**src/rtl/jtdsp16_pio_host_if.sv**
```systemverilog
// Host-side bus of the DSP16 parallel I/O bridge.
// The host queues words for the DSP and drains words the DSP wrote.
interface jtdsp16_pio_host_if;
    logic [15:0] host_din;
    logic        host_wr;
    logic        host_sel;
    logic [1:0]  host_full;
    logic [15:0] host_dout;
    logic        host_dsel;
    logic        host_dvalid;
    logic        host_drd;
    logic [1:0]  err;
    logic        err_clr;

    modport master (
        output host_din, host_wr, host_sel,
        output host_drd, err_clr,
        input  host_full, host_dout, host_dsel,
        input  host_dvalid, err
    );

    modport slave (
        input  host_din, host_wr, host_sel,
        input  host_drd, err_clr,
        output host_full, host_dout, host_dsel,
        output host_dvalid, err
    );
endinterface

```
**src/rtl/jtdsp16_pio_host.sv**
```systemverilog
// Host bridge for the DSP16 parallel port: two host->DSP FIFOs
// served on pids_n, and a 2-entry DSP->host queue filled on pods_n.
module jtdsp16_pio_host #(
    parameter int AW     = 2,
    parameter int IRQ_EN = 1
) (
    input  logic        rst,
    input  logic        clk,
    input  logic        cen,
    jtdsp16_pio_host_if.slave hif,
    output logic [15:0] pbus_in,
    input  logic [15:0] pbus_out,
    input  logic        pods_n,
    input  logic        pids_n,
    input  logic        psel,
    output logic        irq
);
    localparam int DEPTH = 1 << AW;
    localparam bit IRQ_ON = (IRQ_EN != 0);

    logic [15:0]   mem_q  [2][DEPTH];
    logic [15:0]   mem_d  [2][DEPTH];
    logic [AW-1:0] wp_q   [2];
    logic [AW-1:0] wp_d   [2];
    logic [AW-1:0] rp_q   [2];
    logic [AW-1:0] rp_d   [2];
    logic [AW:0]   cnt_q  [2];
    logic [AW:0]   cnt_d  [2];
    logic [15:0]   hold_q [2];
    logic [15:0]   hold_d [2];
    logic [16:0]   oq_q   [2];
    logic [16:0]   oq_d   [2];
    logic [1:0]    ocnt_q, ocnt_d;
    logic [1:0]    err_q, err_d;
    logic          irq_q, irq_d;
    logic          last_pods_q, last_pods_d;
    logic          last_pids_q, last_pids_d;

    logic          pods_rise, pids_rise, opop, ovf;
    logic [1:0]    full, empty, push, pop, udf;

    assign pods_rise = cen & pods_n & ~last_pods_q;
    assign pids_rise = cen & pids_n & ~last_pids_q;
    assign opop      = cen & hif.host_drd & (ocnt_q != 2'd0);

    always_comb begin
        full  = '0;
        empty = '0;
        push  = '0;
        pop   = '0;
        udf   = '0;
        for (int n = 0; n < 2; n++) begin
            full[n]  = cnt_q[n][AW];
            empty[n] = (cnt_q[n] == '0);
            push[n]  = cen & hif.host_wr
                     & (hif.host_sel == n[0]) & ~full[n];
            pop[n]   = pids_rise & (psel == n[0]) & ~empty[n];
            udf[n]   = pids_rise & (psel == n[0]) & empty[n];
        end
    end

    always_comb begin
        mem_d  = mem_q;
        wp_d   = wp_q;
        rp_d   = rp_q;
        cnt_d  = cnt_q;
        hold_d = hold_q;
        for (int n = 0; n < 2; n++) begin
            if (push[n]) begin
                mem_d[n][wp_q[n]] = hif.host_din;
                wp_d[n] = wp_q[n] + AW'(1);
            end
            if (pop[n]) begin
                hold_d[n] = mem_q[n][rp_q[n]];
                rp_d[n]   = rp_q[n] + AW'(1);
            end
            cnt_d[n] = cnt_q[n] + (AW+1)'(push[n])
                     - (AW+1)'(pop[n]);
        end
    end

    // Host pop goes first so a full queue can still take the new word
    always_comb begin
        oq_d   = oq_q;
        ocnt_d = ocnt_q;
        ovf    = 1'b0;
        if (opop) begin
            oq_d[0] = oq_q[1];
            ocnt_d  = ocnt_q - 2'd1;
        end
        if (pods_rise) begin
            if (ocnt_d == 2'd2) begin
                ovf = 1'b1;
            end else begin
                oq_d[ocnt_d[0]] = {psel, pbus_out};
                ocnt_d = ocnt_d + 2'd1;
            end
        end
    end

    always_comb begin
        err_d = err_q;
        if (cen & hif.err_clr) err_d = 2'b00;
        err_d = err_d | {ovf, |udf};
        irq_d = irq_q;
        if (cen)
            irq_d = IRQ_ON & ((cnt_d[0] != '0) | (cnt_d[1] != '0));
        last_pods_d = cen ? pods_n : last_pods_q;
        last_pids_d = cen ? pids_n : last_pids_q;
    end

    always_ff @(posedge clk or posedge rst) begin
        if (rst) begin
            mem_q       <= '{default: '0};
            wp_q        <= '{default: '0};
            rp_q        <= '{default: '0};
            cnt_q       <= '{default: '0};
            hold_q      <= '{default: '0};
            oq_q        <= '{default: '0};
            ocnt_q      <= 2'd0;
            err_q       <= 2'b00;
            irq_q       <= 1'b0;
            last_pods_q <= 1'b1;
            last_pids_q <= 1'b1;
        end else begin
            mem_q       <= mem_d;
            wp_q        <= wp_d;
            rp_q        <= rp_d;
            cnt_q       <= cnt_d;
            hold_q      <= hold_d;
            oq_q        <= oq_d;
            ocnt_q      <= ocnt_d;
            err_q       <= err_d;
            irq_q       <= irq_d;
            last_pods_q <= last_pods_d;
            last_pids_q <= last_pids_d;
        end
    end

    assign pbus_in = empty[psel] ? hold_q[psel]
                                 : mem_q[psel][rp_q[psel]];

    assign hif.host_full   = full;
    assign hif.host_dout   = oq_q[0][15:0];
    assign hif.host_dsel   = oq_q[0][16];
    assign hif.host_dvalid = (ocnt_q != 2'd0);
    assign hif.err         = err_q;
    assign irq             = irq_q;
endmodule

```
**src/flat_wrapper.sv**
```systemverilog
// flat-port wrapper written by rule: the top's interface ports become plain ports
module jtdsp16_pio_host_flat 
#(
    parameter int AW     = 2,
    parameter int IRQ_EN = 1
)
  (rst, clk, cen, pbus_in, pbus_out, pods_n, pids_n, psel, irq, hif_host_din, hif_host_wr, hif_host_sel, hif_host_drd, hif_err_clr, hif_host_full, hif_host_dout, hif_host_dsel, hif_host_dvalid, hif_err);
  jtdsp16_pio_host_if hif_i ();
  input  logic rst;
  input  logic clk;
  input  logic cen;
  output logic [15:0] pbus_in;
  input  logic [15:0] pbus_out;
  input  logic pods_n;
  input  logic pids_n;
  input  logic psel;
  output logic irq;
  input wire logic [$bits(hif_i.host_din)-1:0] hif_host_din;
  input wire logic [$bits(hif_i.host_wr)-1:0] hif_host_wr;
  input wire logic [$bits(hif_i.host_sel)-1:0] hif_host_sel;
  input wire logic [$bits(hif_i.host_drd)-1:0] hif_host_drd;
  input wire logic [$bits(hif_i.err_clr)-1:0] hif_err_clr;
  output wire logic [$bits(hif_i.host_full)-1:0] hif_host_full;
  output wire logic [$bits(hif_i.host_dout)-1:0] hif_host_dout;
  output wire logic [$bits(hif_i.host_dsel)-1:0] hif_host_dsel;
  output wire logic [$bits(hif_i.host_dvalid)-1:0] hif_host_dvalid;
  output wire logic [$bits(hif_i.err)-1:0] hif_err;
  assign hif_i.host_din = hif_host_din;
  assign hif_i.host_wr = hif_host_wr;
  assign hif_i.host_sel = hif_host_sel;
  assign hif_i.host_drd = hif_host_drd;
  assign hif_i.err_clr = hif_err_clr;
  assign hif_host_full = hif_i.host_full;
  assign hif_host_dout = hif_i.host_dout;
  assign hif_host_dsel = hif_i.host_dsel;
  assign hif_host_dvalid = hif_i.host_dvalid;
  assign hif_err = hif_i.err;
  jtdsp16_pio_host #(.AW(AW), .IRQ_EN(IRQ_EN)) u_core (.rst(rst), .clk(clk), .cen(cen), .hif(hif_i), .pbus_in(pbus_in), .pbus_out(pbus_out), .pods_n(pods_n), .pids_n(pids_n), .psel(psel), .irq(irq));
endmodule
```
**config.mk**
```make
export PLATFORM = ihp-sg13g2
export DESIGN_NAME = jtdsp16_pio_host_flat
export DESIGN_NICKNAME = d
export VERILOG_FILES = /design/src/rtl/jtdsp16_pio_host_if.sv /design/src/rtl/jtdsp16_pio_host.sv /design/src/flat_wrapper.sv
export SDC_FILE = /design/constraint.sdc
export NUM_CORES = 1
export LEC_CHECK = 0
export BUFFER_PORTS_ARGS = -buffer_cell sg13g2_buf_2
export CAP_MARGIN = 40
export CORE_ASPECT_RATIO = 1.5
export CORE_UTILIZATION = 60
export CTS_CLUSTER_SIZE = 8
export DETAILED_ROUTE_END_ITERATION = 7
export MAX_ROUTING_LAYER = Metal4
export PLACE_DENSITY = 0.87
export SYNTH_ARGS = -nofsm -noshare
export SYNTH_HDL_FRONTEND = slang
export SYNTH_SLANG_ARGS = --single-unit
```
**constraint.sdc**
```tcl
create_clock -name clk -period 6.4 [get_ports clk]
set_clock_uncertainty 0.1 [all_clocks]
set_input_delay 0.32 -clock clk [delete_from_list [all_inputs] [get_ports clk]]
set_output_delay 0.32 -clock clk [all_outputs]
set_load 0.05 [all_outputs]
```
**ihp-sg13g2_excerpts/config.mk**
```make
# From ihp-sg13g2/config.mk (excerpt)
# The design's config.mk overrides what is set with ?=.
export DONT_USE_CELLS += \
sg13g2_lgcp_1 \
sg13g2_sighold \
sg13g2_slgcp_1 \
sg13g2_dfrbp_2
export IO_PLACER_V ?= Metal2
export IO_PLACER_H ?= Metal3
export CORE_MARGIN ?= 17.5
export PLACE_DENSITY ?= 0.65
export MIN_ROUTING_LAYER    ?= Metal2
export MAX_ROUTING_LAYER    ?= Metal5
```
**ihp-sg13g2_excerpts/tech.lef**
```lef
# From ihp-sg13g2/lef/sg13g2_tech.lef (excerpt)
LAYER Metal1
  TYPE ROUTING ;
  DIRECTION HORIZONTAL ;
  PITCH 0.42 ;
  WIDTH 0.16 ;
END Metal1
LAYER Metal2
  TYPE ROUTING ;
  DIRECTION VERTICAL ;
  PITCH 0.48 ;
  WIDTH 0.20 ;
END Metal2
LAYER Metal3
  TYPE ROUTING ;
  DIRECTION HORIZONTAL ;
  PITCH 0.42 ;
  WIDTH 0.20 ;
END Metal3
LAYER Metal4
  TYPE ROUTING ;
  DIRECTION VERTICAL ;
  PITCH 0.48 ;
  WIDTH 0.20 ;
END Metal4
LAYER Metal5
  TYPE ROUTING ;
  DIRECTION HORIZONTAL ;
  PITCH 0.42 ;
  WIDTH 0.20 ;
END Metal5
# From ihp-sg13g2/lef/sg13g2_stdcell.lef (excerpt)
SITE CoreSite
  CLASS CORE ;
  SIZE 0.48 BY 3.78 ;
END CoreSite
```
**ihp-sg13g2_excerpts/setRC.tcl**
```tcl
# From ihp-sg13g2/setRC.tcl (excerpt)
# kohm/um and pF/um, for estimates until the routed wires are extracted.
set_layer_rc -layer Metal2 -resistance 2.53519E-03 -capacitance 1.69121E-04
set_layer_rc -layer Metal3 -resistance 1.54329E-03 -capacitance 1.82832E-04
set_layer_rc -layer Metal4 -resistance 6.31424E-04 -capacitance 1.66454E-04
set_layer_rc -layer Metal5 -resistance 6.84051E-04 -capacitance 8.57431E-05
set_wire_rc -signal -resistance 2.07259E-03 -capacitance 1.73072E-04
set_wire_rc -clock -resistance 2.48603E-03 -capacitance 1.44812E-04
```
**ihp-sg13g2_excerpts/cells.lib**
```liberty
/* Excerpt of the cell library that the flow read, with its values unchanged. Cells: for some kinds
   of gate, the type with the most instances after synthesis. It also covers part of the worst setup
   path after layout. Some of that path's arcs have their delay table, in full. Where several tables
   fit an arc's edges, the slowest sets its delay; tables that set no delay on this path are left
   out. The other tables are samples, cut to their first index points. Everything else is left out.
   */
/* ihp-sg13g2/lib/sg13g2_stdcell_typ_1p20V_25C.lib */
library (sg13g2_stdcell_typ_1p20V_25C) {
  delay_model : table_lookup;
  capacitive_load_unit (1,pf);
  leakage_power_unit : "1pW";
  time_unit : "1ns";
  voltage_unit : "1V";
  nom_temperature : 25;
  nom_voltage : 1.2;
  operating_conditions (sg13g2_stdcell_typ_1p20V_25C) {
    process : 1;
    temperature : 25;
    voltage : 1.2;
  }
  lu_table_template (TIMING_DELAY_7x7ds1) {
    variable_1 : input_net_transition;
    variable_2 : total_output_net_capacitance;
  }
  power_lut_template (passive_POWER_7x1ds1) {
    variable_1 : input_transition_time;
  }
  cell (sg13g2_buf_1) {
    area : 7.2576;
    cell_leakage_power : 110.317;
    pin (X) {
      direction : "output";
      function : "A";
      max_capacitance : 0.3;
    }
    pin (A) {
      direction : "input";
      capacitance : 0.00226339;
    }
  }
  cell (sg13g2_dfrbpq_1) {
    area : 48.9888;
    cell_leakage_power : 510.516;
    pin (Q) {
      direction : "output";
      function : "IQ";
      max_capacitance : 0.3;
      timing () {
        related_pin : "CLK";
        timing_sense : non_unate;
        timing_type : rising_edge;
        cell_rise (TIMING_DELAY_7x7ds1) {
          index_1 ("0.0186, 0.0966, 0.174, 0.3294, 0.6408, 1.263, 2.5074");
          index_2 ("0.001, 0.0234, 0.039, 0.0648, 0.108, 0.18, 0.3");
          values ( \
            "0.156312, 0.221556, 0.264872, 0.336742, 0.456284, 0.655461, 0.98727", \
            "0.193883, 0.259702, 0.303134, 0.374646, 0.494267, 0.693571, 1.02603", \
            "0.219552, 0.28525, 0.328671, 0.400172, 0.519756, 0.718981, 1.05283", \
            "0.258003, 0.323679, 0.367198, 0.438686, 0.558207, 0.75734, 1.0894", \
            "0.313349, 0.378983, 0.422406, 0.494019, 0.613563, 0.812697, 1.14462", \
            "0.389671, 0.455303, 0.498808, 0.570266, 0.689911, 0.889149, 1.22102", \
            "0.492522, 0.55849, 0.601935, 0.673454, 0.793027, 0.992345, 1.32417" \
          );
        }
      }
    }
    pin (CLK) {
      direction : "input";
      capacitance : 0.00276968;
      internal_power () {
        rise_power (passive_POWER_7x1ds1) {
          index_1 ("0.0186, 0.0966");
          values ( \
            "0.0110468, 0.0106605" \
          );
        }
      }
    }
    pin (D) {
      direction : "input";
      capacitance : 0.00141962;
    }
    pin (RESET_B) {
      direction : "input";
      capacitance : 0.00508666;
    }
    ff (IQ,IQN) {
      clear : "RESET_B'";
      clocked_on : "CLK";
      next_state : "D";
    }
  }
  cell (sg13g2_mux2_1) {
    area : 18.144;
    cell_leakage_power : 246.339;
    pin (X) {
      direction : "output";
      function : "(!S*A0)+(S*A1)";
      max_capacitance : 0.3;
    }
    pin (A0) {
      direction : "input";
      capacitance : 0.00278055;
    }
    pin (A1) {
      direction : "input";
      capacitance : 0.00288461;
    }
    pin (S) {
      direction : "input";
      capacitance : 0.00505031;
    }
  }
  cell (sg13g2_mux4_1) {
    area : 38.1024;
    pin (X) {
      direction : "output";
      function : "(A0*(!S0*!S1))+(A1*(S0*!S1))+(A2*(!S0*S1))+(A3*(S0*S1))";
      max_capacitance : 0.3;
      timing () {
        related_pin : "S0";
        timing_sense : negative_unate;
        timing_type : combinational;
        when : "(A2 * !A3 * S1)";
        cell_fall (TIMING_DELAY_7x7ds1) {
          index_1 ("0.0186, 0.0966, 0.174, 0.3294, 0.6408, 1.263, 2.5074");
          index_2 ("0.001, 0.0234, 0.039, 0.0648, 0.108, 0.18, 0.3");
          values ( \
            "0.194835, 0.275779, 0.316005, 0.376246, 0.473544, 0.633285, 0.898353", \
            "0.234428, 0.315231, 0.355565, 0.416041, 0.513167, 0.672991, 0.938279", \
            "0.259685, 0.3404, 0.380296, 0.440952, 0.538142, 0.697789, 0.963171", \
            "0.296848, 0.377372, 0.417106, 0.477745, 0.574825, 0.734406, 0.999884", \
            "0.352369, 0.433161, 0.472763, 0.533236, 0.630368, 0.789764, 1.05485", \
            "0.432988, 0.514317, 0.554269, 0.61458, 0.711835, 0.871289, 1.13639", \
            "0.545097, 0.628162, 0.66899, 0.729649, 0.827378, 0.987331, 1.25271" \
          );
        }
      }
    }
    pin (A0) {
      direction : "input";
      capacitance : 0.0027824;
    }
    pin (A1) {
      direction : "input";
      capacitance : 0.00275974;
    }
    pin (A2) {
      direction : "input";
      capacitance : 0.00278105;
    }
    pin (A3) {
      direction : "input";
      capacitance : 0.00284281;
    }
    pin (S0) {
      direction : "input";
      capacitance : 0.00824878;
    }
    pin (S1) {
      direction : "input";
      capacitance : 0.00501805;
    }
  }
  cell (sg13g2_o21ai_1) {
    area : 9.072;
    cell_leakage_power : 126.64;
    pin (Y) {
      direction : "output";
      function : "!((A1+A2)*B1)";
      max_capacitance : 0.3;
    }
    pin (A1) {
      direction : "input";
      capacitance : 0.00337155;
    }
    pin (A2) {
      direction : "input";
      capacitance : 0.0033406;
    }
    pin (B1) {
      direction : "input";
      capacitance : 0.00320963;
    }
  }
}
```
[Yosys cells after proc, flatten, opt, wreduce, memory -nomap -nowiden]
Cells that the tools add are included.
Operators by class
  bitwise logic cells: 36
  $add $sub $neg: 10
  magnitude comparators: 11
  reduce and logical (&&, ||, !) cells: 10
  multiplexer cells: 39
  equal/unequal tests: 1
Operators by type and width (count)
  $mux 16: 12
  $mux 64: 3
  $bwmux 64: 2
  $bmux 16 s2: 3
  $mux 34: 2
  $demux 16 s2: 2
  $bwmux 34: 1
  $mux 17: 2
  $and 1x1->1: 18
  $demux 17 s1: 1
  $ge 3x3->1 const B: 5
  $not 2->3: 5
  $mux 2: 7
  $add 2x1->2 const B: 5
  $not 1->1: 9
  $add 3x1->3: 2
  $logic_not 3->1: 2
  $lt 3x1->1 const B: 2
  $reduce_bool 3->1: 2
  $sub 3x1->3: 2
  $ge 2x2->1 const B: 2
  $mux 1: 4
  $not 1->2: 2
  $logic_and 1x1->1: 3
  9 further kinds: 9
Word-level totals
  word-level logic and storage cells: 130
  register bits after elaboration: 215

[Logic depth before layout (Yosys ltp)]
  depth in word-level cells: 11
  depth in mapped cells: 9
  depth with buffers taken out: 6

[Least setup slack after synthesis]
Ideal clock, no wire load.
  path kind: input to output
  start: input port psel
  end: output port pbus_in[11]
  buffers on the path: 1
  stages on the path: 6
  data arrival time: 1.246 ns
  required time: 5.980 ns
  slack: 4.734 ns
  cells stage by stage: mux2_1 -> buf_2 -> nand2_1 -> o21ai_1 -> o21ai_1 -> o21ai_1
On the way
  longest elaborated chain between the ends: 9
  elaborated cells on any way between the ends: 17
  those cells by class: mux (15); bitwise (2)
Ends and longest elaborated chain
  start, declared: RTL line flat_wrapper.sv:16  | input logic psel;
  $not 1->2 (not written as such): RTL line jtdsp16_pio_host.sv:140, jtdsp16_pio_host.sv:141
  $mux 2 (not written as such) (3 in a row): RTL line jtdsp16_pio_host.sv:141  | : mem_q[psel][rp_q[psel]];
  $not 2->3 (not written as such): RTL line jtdsp16_pio_host.sv:141
  $bmux 16 s2: RTL line jtdsp16_pio_host.sv:141
  $mux 16 (not written as such) (2 in a row): RTL line jtdsp16_pio_host.sv:141
  $mux 16 (*): RTL line jtdsp16_pio_host.sv:140  | assign pbus_in = empty[psel] ? hold_q[psel]
  end, declared: RTL line flat_wrapper.sv:12  | output logic [15:0] pbus_in;
Every way passes the cells marked *; elsewhere a longest branch is shown, timed or not. The select of a mux whose other input is x is not followed.

[Worst setup path after layout]
  start: register u_core.rp_q[2] (netlist name)
  end: output port pbus_in[1]
On the way
  longest elaborated chain between the ends: 8
Ends and longest elaborated chain
  start, declared: RTL line jtdsp16_pio_host.sv:25  | logic [AW-1:0] rp_q [2];
  start signal, assigned: RTL line jtdsp16_pio_host.sv:128  | rp_q <= rp_d;
  $mux 2 (not written as such) (3 in a row): RTL line jtdsp16_pio_host.sv:141
  $not 2->3 (not written as such): RTL line jtdsp16_pio_host.sv:141
  $bmux 16 s2: RTL line jtdsp16_pio_host.sv:141
  $mux 16 (not written as such) (2 in a row): RTL line jtdsp16_pio_host.sv:141
  $mux 16: RTL line jtdsp16_pio_host.sv:140
Every way passes these cells. The select of a mux whose other input is x is not followed.

[Cells and area after synthesis, for the excerpt's cell types]
Instances and area
  dfrbpq_1: count 215, area of all instances 10532.6 um^2
  mux2_1: count 191, area of all instances 3465.5 um^2
  mux4_1: count 44, area of all instances 1676.5 um^2
  o21ai_1: count 38, area of all instances 344.7 um^2
  buf_1: count 38, area of all instances 275.8 um^2
  types not in the excerpt (27): count 230, area of all instances 2770.2 um^2
  total: count 756, area of all instances 19065.4 um^2

[Cell delays on the worst setup path of the routed design]
With extracted wires. A load is pins plus wire; the timer also models wire resistance, so a delay can differ from the table's value at that load.
Start of the path
  path kind: register to output
  launch clock arrival: 0.2926 ns
Arcs
  dfrbpq_1: timing arc CLK to Q, edges rise to rise, wire delay to the input 0.0000 ns, input transition 0.0253 ns, fanout 5, load 0.0314 pF, cell delay 0.2468 ns, arrival at the output 0.5395 ns
  buf_1: timing arc A to X, edges rise to rise, wire delay to the input 0.0003 ns, input transition 0.1328 ns, fanout 6, load 0.0726 pF, cell delay 0.2954 ns, arrival at the output 0.8352 ns
  buf_1: timing arc A to X, edges rise to rise, wire delay to the input 0.0007 ns, input transition 0.2990 ns, fanout 8, load 0.1139 pF, cell delay 0.4464 ns, arrival at the output 1.2822 ns
  mux4_1: timing arc S0 to X, edges rise to fall, wire delay to the input 0.0008 ns, input transition 0.4653 ns, fanout 2, load 0.0166 pF, cell delay 0.3769 ns, arrival at the output 1.6599 ns
  mux4_1: timing arc A1 to X, edges fall to fall, wire delay to the input 0.0004 ns, input transition 0.0895 ns, fanout 1, load 0.0118 pF, cell delay 0.2277 ns, arrival at the output 1.8880 ns
  buf_2: timing arc A to X, edges fall to fall, wire delay to the input 0.0002 ns, input transition 0.0749 ns, fanout 1, load 0.0534 pF, cell delay 0.1564 ns, arrival at the output 2.0447 ns
End of the path
  data arrival time: 2.0457 ns
  required time: 5.9800 ns
  slack: 3.9343 ns

==> metrics.md <==
| Metric | Value |
|---|---|
| Area Overhead vs Synth | 6.909% |
| Post-CTS Resized | 0 |
| Pleak | 839.3 nW |
| Antenna violations before repair | 0 |
| Final wirelength | 33020 µm |
| Chip height | 253.3 µm |
| Hold path depth | 2 |
| Hold wc startpoint | pods_n |
| Outcome | complete, no violations |
| Max-fanout violation count | 0 |
| R2R depth | 8 |
| Root Driver | buf_8 |
| Crit Path Max Fanout | 8 |
| Area leader, netlist | dfrbpq_1 |
| Initial drt markers | 448 |
| Setup bufs post-CTS | 0 |
| Cells after Synth | 756 |
| Buffers on Ports | 80 |
| CP required | 5.98 ns |
| Ant diodes | 0 |
| RePlAce Congestion | 0.6249 |
| Slew headroom | 77.63% |
| Detailed Place HPWL | 24440 µm |
| Finished Cell Area | 0.02038 mm² |
| Fill cells | 1332 |
| Clock buffer depth | 3 |
| First-pass GRT wire length | 51190 µm |
| RSZ-0062 raised after global routing | no |
| Post-synth top area share | 55.24% |
| Via density | 7.505 |
| Die ar. | 0.04574 mm² |
| Max-Cap Viols | 0 |
| Core area | 0.03123 mm² |
| Total clock buffers created by CTS | 32 |
| Pin count of the biggest net entering global routing | 9 |
| Final Setup Violations | 0 |
| Tap Cells | 0 |
| Drt pass-1 iters | 4 |
| Synthesized cell area | 0.01907 mm² |
| Wirelength per Cell | 38.31 µm |
| Unique masters post-synth | 32 |
| Placed cell areas | 0.01899 mm² |
| Remaining Overflow, GRT | 0 |
| Post-Route Setup TNS | 0 ns |
| Launch point of the worst reg-to-reg path | u_core.last_pods_q |
| R2R Path End | u_core.hif.host_dout[9] |
| CTS Hold Buffers Added | 0 |
| Tightest Pin Transition | 0.5610 ns |
| Yosys warnings | 1 |
| Pwr dens | 247.3 mW/mm² |
| Hold-critical path endpoint | u_core.last_pods_q |
| H-tree Lvls | 2 |
| Worst Path Arrival | 2.05 ns |
| Reg clk slew, reported paths | 0.03 ns |
| Clock Latency Late Sink | 0.29 ns |
| TritonCTS clock tree | done |
| Net Count, Synth | 798 |
| Post-synthesis sequential area ratio | 55.24% |
| Die X | 180.5 µm |
| Fin crit period | 2.466 ns |
| CTS sink count | 215 |
| Share of layout cells above drive strength 1 | 14.85% |
| Vias in the first global route | 6774 |
| Final nets | 904 |
| Hold Crit Class | in2reg |
| Synth Area per Inst | 25.22 µm² |
| Largest cells by area after synthesis | dfrbpq_1, mux2_1, mux4_1 |
| Routed via count | 6469 |
| Final hold violation count | 0 |
| ANT nets after route | 0 |
| Initial core utilization | 61.04% |
| Seq cells post-synth | 215 |
| Final period util | 38.53% |
| Maximum clock frequency | 405.6 MHz |
| Maximum vdd ir drop | 5.451 mV |
| Crit path capture type | primary output |
| Flop-to-flop setup slack | 4.46 ns |
| Top-Level Pins | 81 |
| Drt drc | 0 |
| Critical Path Source Type | flop |
| Row cnt | 57 |
| Critical path class | reg2out |
| Overall routing resource usage | 13.20% |
| Max-slew violations | 0 |
## sequential cells by signal, indices dropped and copies added, names as in the netlist
register              count
u_core.mem_q            128
u_core.hold_q            32
u_core.oq_q              17
u_core.hif.host_dout     16
u_core.cnt_q              4
u_core.rp_q               4
u_core.wp_q               4
u_core.hif.err            2
u_core.hif.host_full      2
u_core.ocnt_q             2
u_core.hif.host_dsel      1
u_core.irq                1
u_core.last_pids_q        1
u_core.last_pods_q        1
## where the power goes
part | switching [W] | total (W) | internal [W]
logic | 0.000571 | 0.00122 | 0.000646
registers | 0.000231 | 0.00276 | 0.00253
clock network | 0.000369 | 0.00106 | 0.000690
total | 0.00117 | 0.00504 | 0.00387
## through the flow
stage	util [%]	total power [W]	instances	setup slack (ns)	hold slack (ns)
3_5_place_dp	60.80	0.003978	828	4.108	0.1932
3_3_place_gp	60.80	0.003917	828	4.189	0.1786
6_report	65.26	0.005040	862	3.934	0.08313
5_1_grt	65.26	0.005191	862	3.863	0.07331
4_1_cts	65.26	0.005043	862	3.921	0.07059
2_1_floorplan	-	0.003729	756	2.131	0.1652
## cells in the final DEF, fill, tap and decap left out, drive strengths merged
| cell | netlist | routed |
|---|---|---|
| a21o | 2 | 2 |
| nor3 | 15 | 15 |
| nand2 | 37 | 37 |
| mux2 | 191 | 191 |
| nor2b | 25 | 25 |
| nand4 | 1 | 1 |
| dfrbpq | 215 | 215 |
| o21ai | 38 | 38 |
| and3 | 3 | 3 |
| nand3 | 6 | 6 |
| nand2b | 4 | 4 |
| buf | 92 | 197 |
| a221oi | 3 | 3 |
| nand3b | 1 | 1 |
| mux4 | 44 | 44 |
| nor2 | 12 | 12 |
| a21oi | 26 | 26 |
| xor2 | 3 | 3 |
| inv | 16 | 17 |
| and2 | 2 | 2 |
| a22oi | 9 | 9 |
| xnor2 | 8 | 8 |
| or2 | 3 | 3 |
## worst max-delay path, stage by stage (launching register included)
cell      delay, ns
dfrbpq_1       0.25
buf_1          0.30
buf_1          0.45
mux4_1         0.38
mux4_1         0.23
buf_2          0.16
## layout make-up
class / instances / area (µm²) / area share (%)
clock inverter: 1 / 5.443 / 0.02670
multi-input combinational: 433 / 7034 / 34.51
timing repair buffer: 164 / 1335 / 6.552
clock buffer: 33 / 1388 / 6.810
sequential: 215 / 10530 / 51.67
inverter: 16 / 87.09 / 0.4273
## worst max-delay path by stage
stage	cells after the start	slack, ns	endpoint	start
final	5	3.93	pbus_in[1]	u_core.rp_q[2]
after global routing	5	3.86	pbus_in[1]	u_core.rp_q[2]
after CTS	5	3.92	pbus_in[1]	u_core.rp_q[2]
after detailed placement	6	4.11	pbus_in[1]	psel
after global placement	6	4.19	pbus_in[1]	psel
after floorplan	1	2.13	u_core.cnt_q[0]	rst
## cells by family (layout without fill, tap and decap cells)
kind of cell           count (synthesis)  count (layout)  share of synthesized area, %
AO/OA/AOI/OAI                         78              78                         3.919
XOR/XNOR                              11              11                        0.8375
flip-flops                           215             215                         55.24
AND/OR/NAND/NOR                      109             109                         5.168
multiplexers                         235             235                         26.97
buffers and inverters                108             214                         7.861
## routing by layer
layer,GRT usage (%),share of wire [%],vias to the layer above,routed length [µm]
Metal5,-,0,-,0
Metal4,0.3904,3.8,0,1244
Metal3,13.05,40,207,13160
Metal2,26.20,56,3156,18610
Metal1,-,-,3106,-
## cell usage after synthesis
library cell  number
a21o_1             2
a21oi_1           26
a221oi_1           3
a22oi_1            9
and2_1             2
and3_1             2
and3_2             1
buf_1             38
buf_16             7
buf_2             10
buf_4             16
buf_8             21
dfrbpq_1         215
inv_1             16
mux2_1           191
mux4_1            44
nand2_1           35
nand2_2            2
nand2b_1           2
nand2b_2           2
nand3_1            6
nand3b_1           1
nand4_1            1
nor2_1             6
nor2_2             6
nor2b_1           25
nor3_1            11
nor3_2             4
o21ai_1           38
or2_1              3
xnor2_1            8
xor2_1             3
Power figures use the tool's default switching activity.
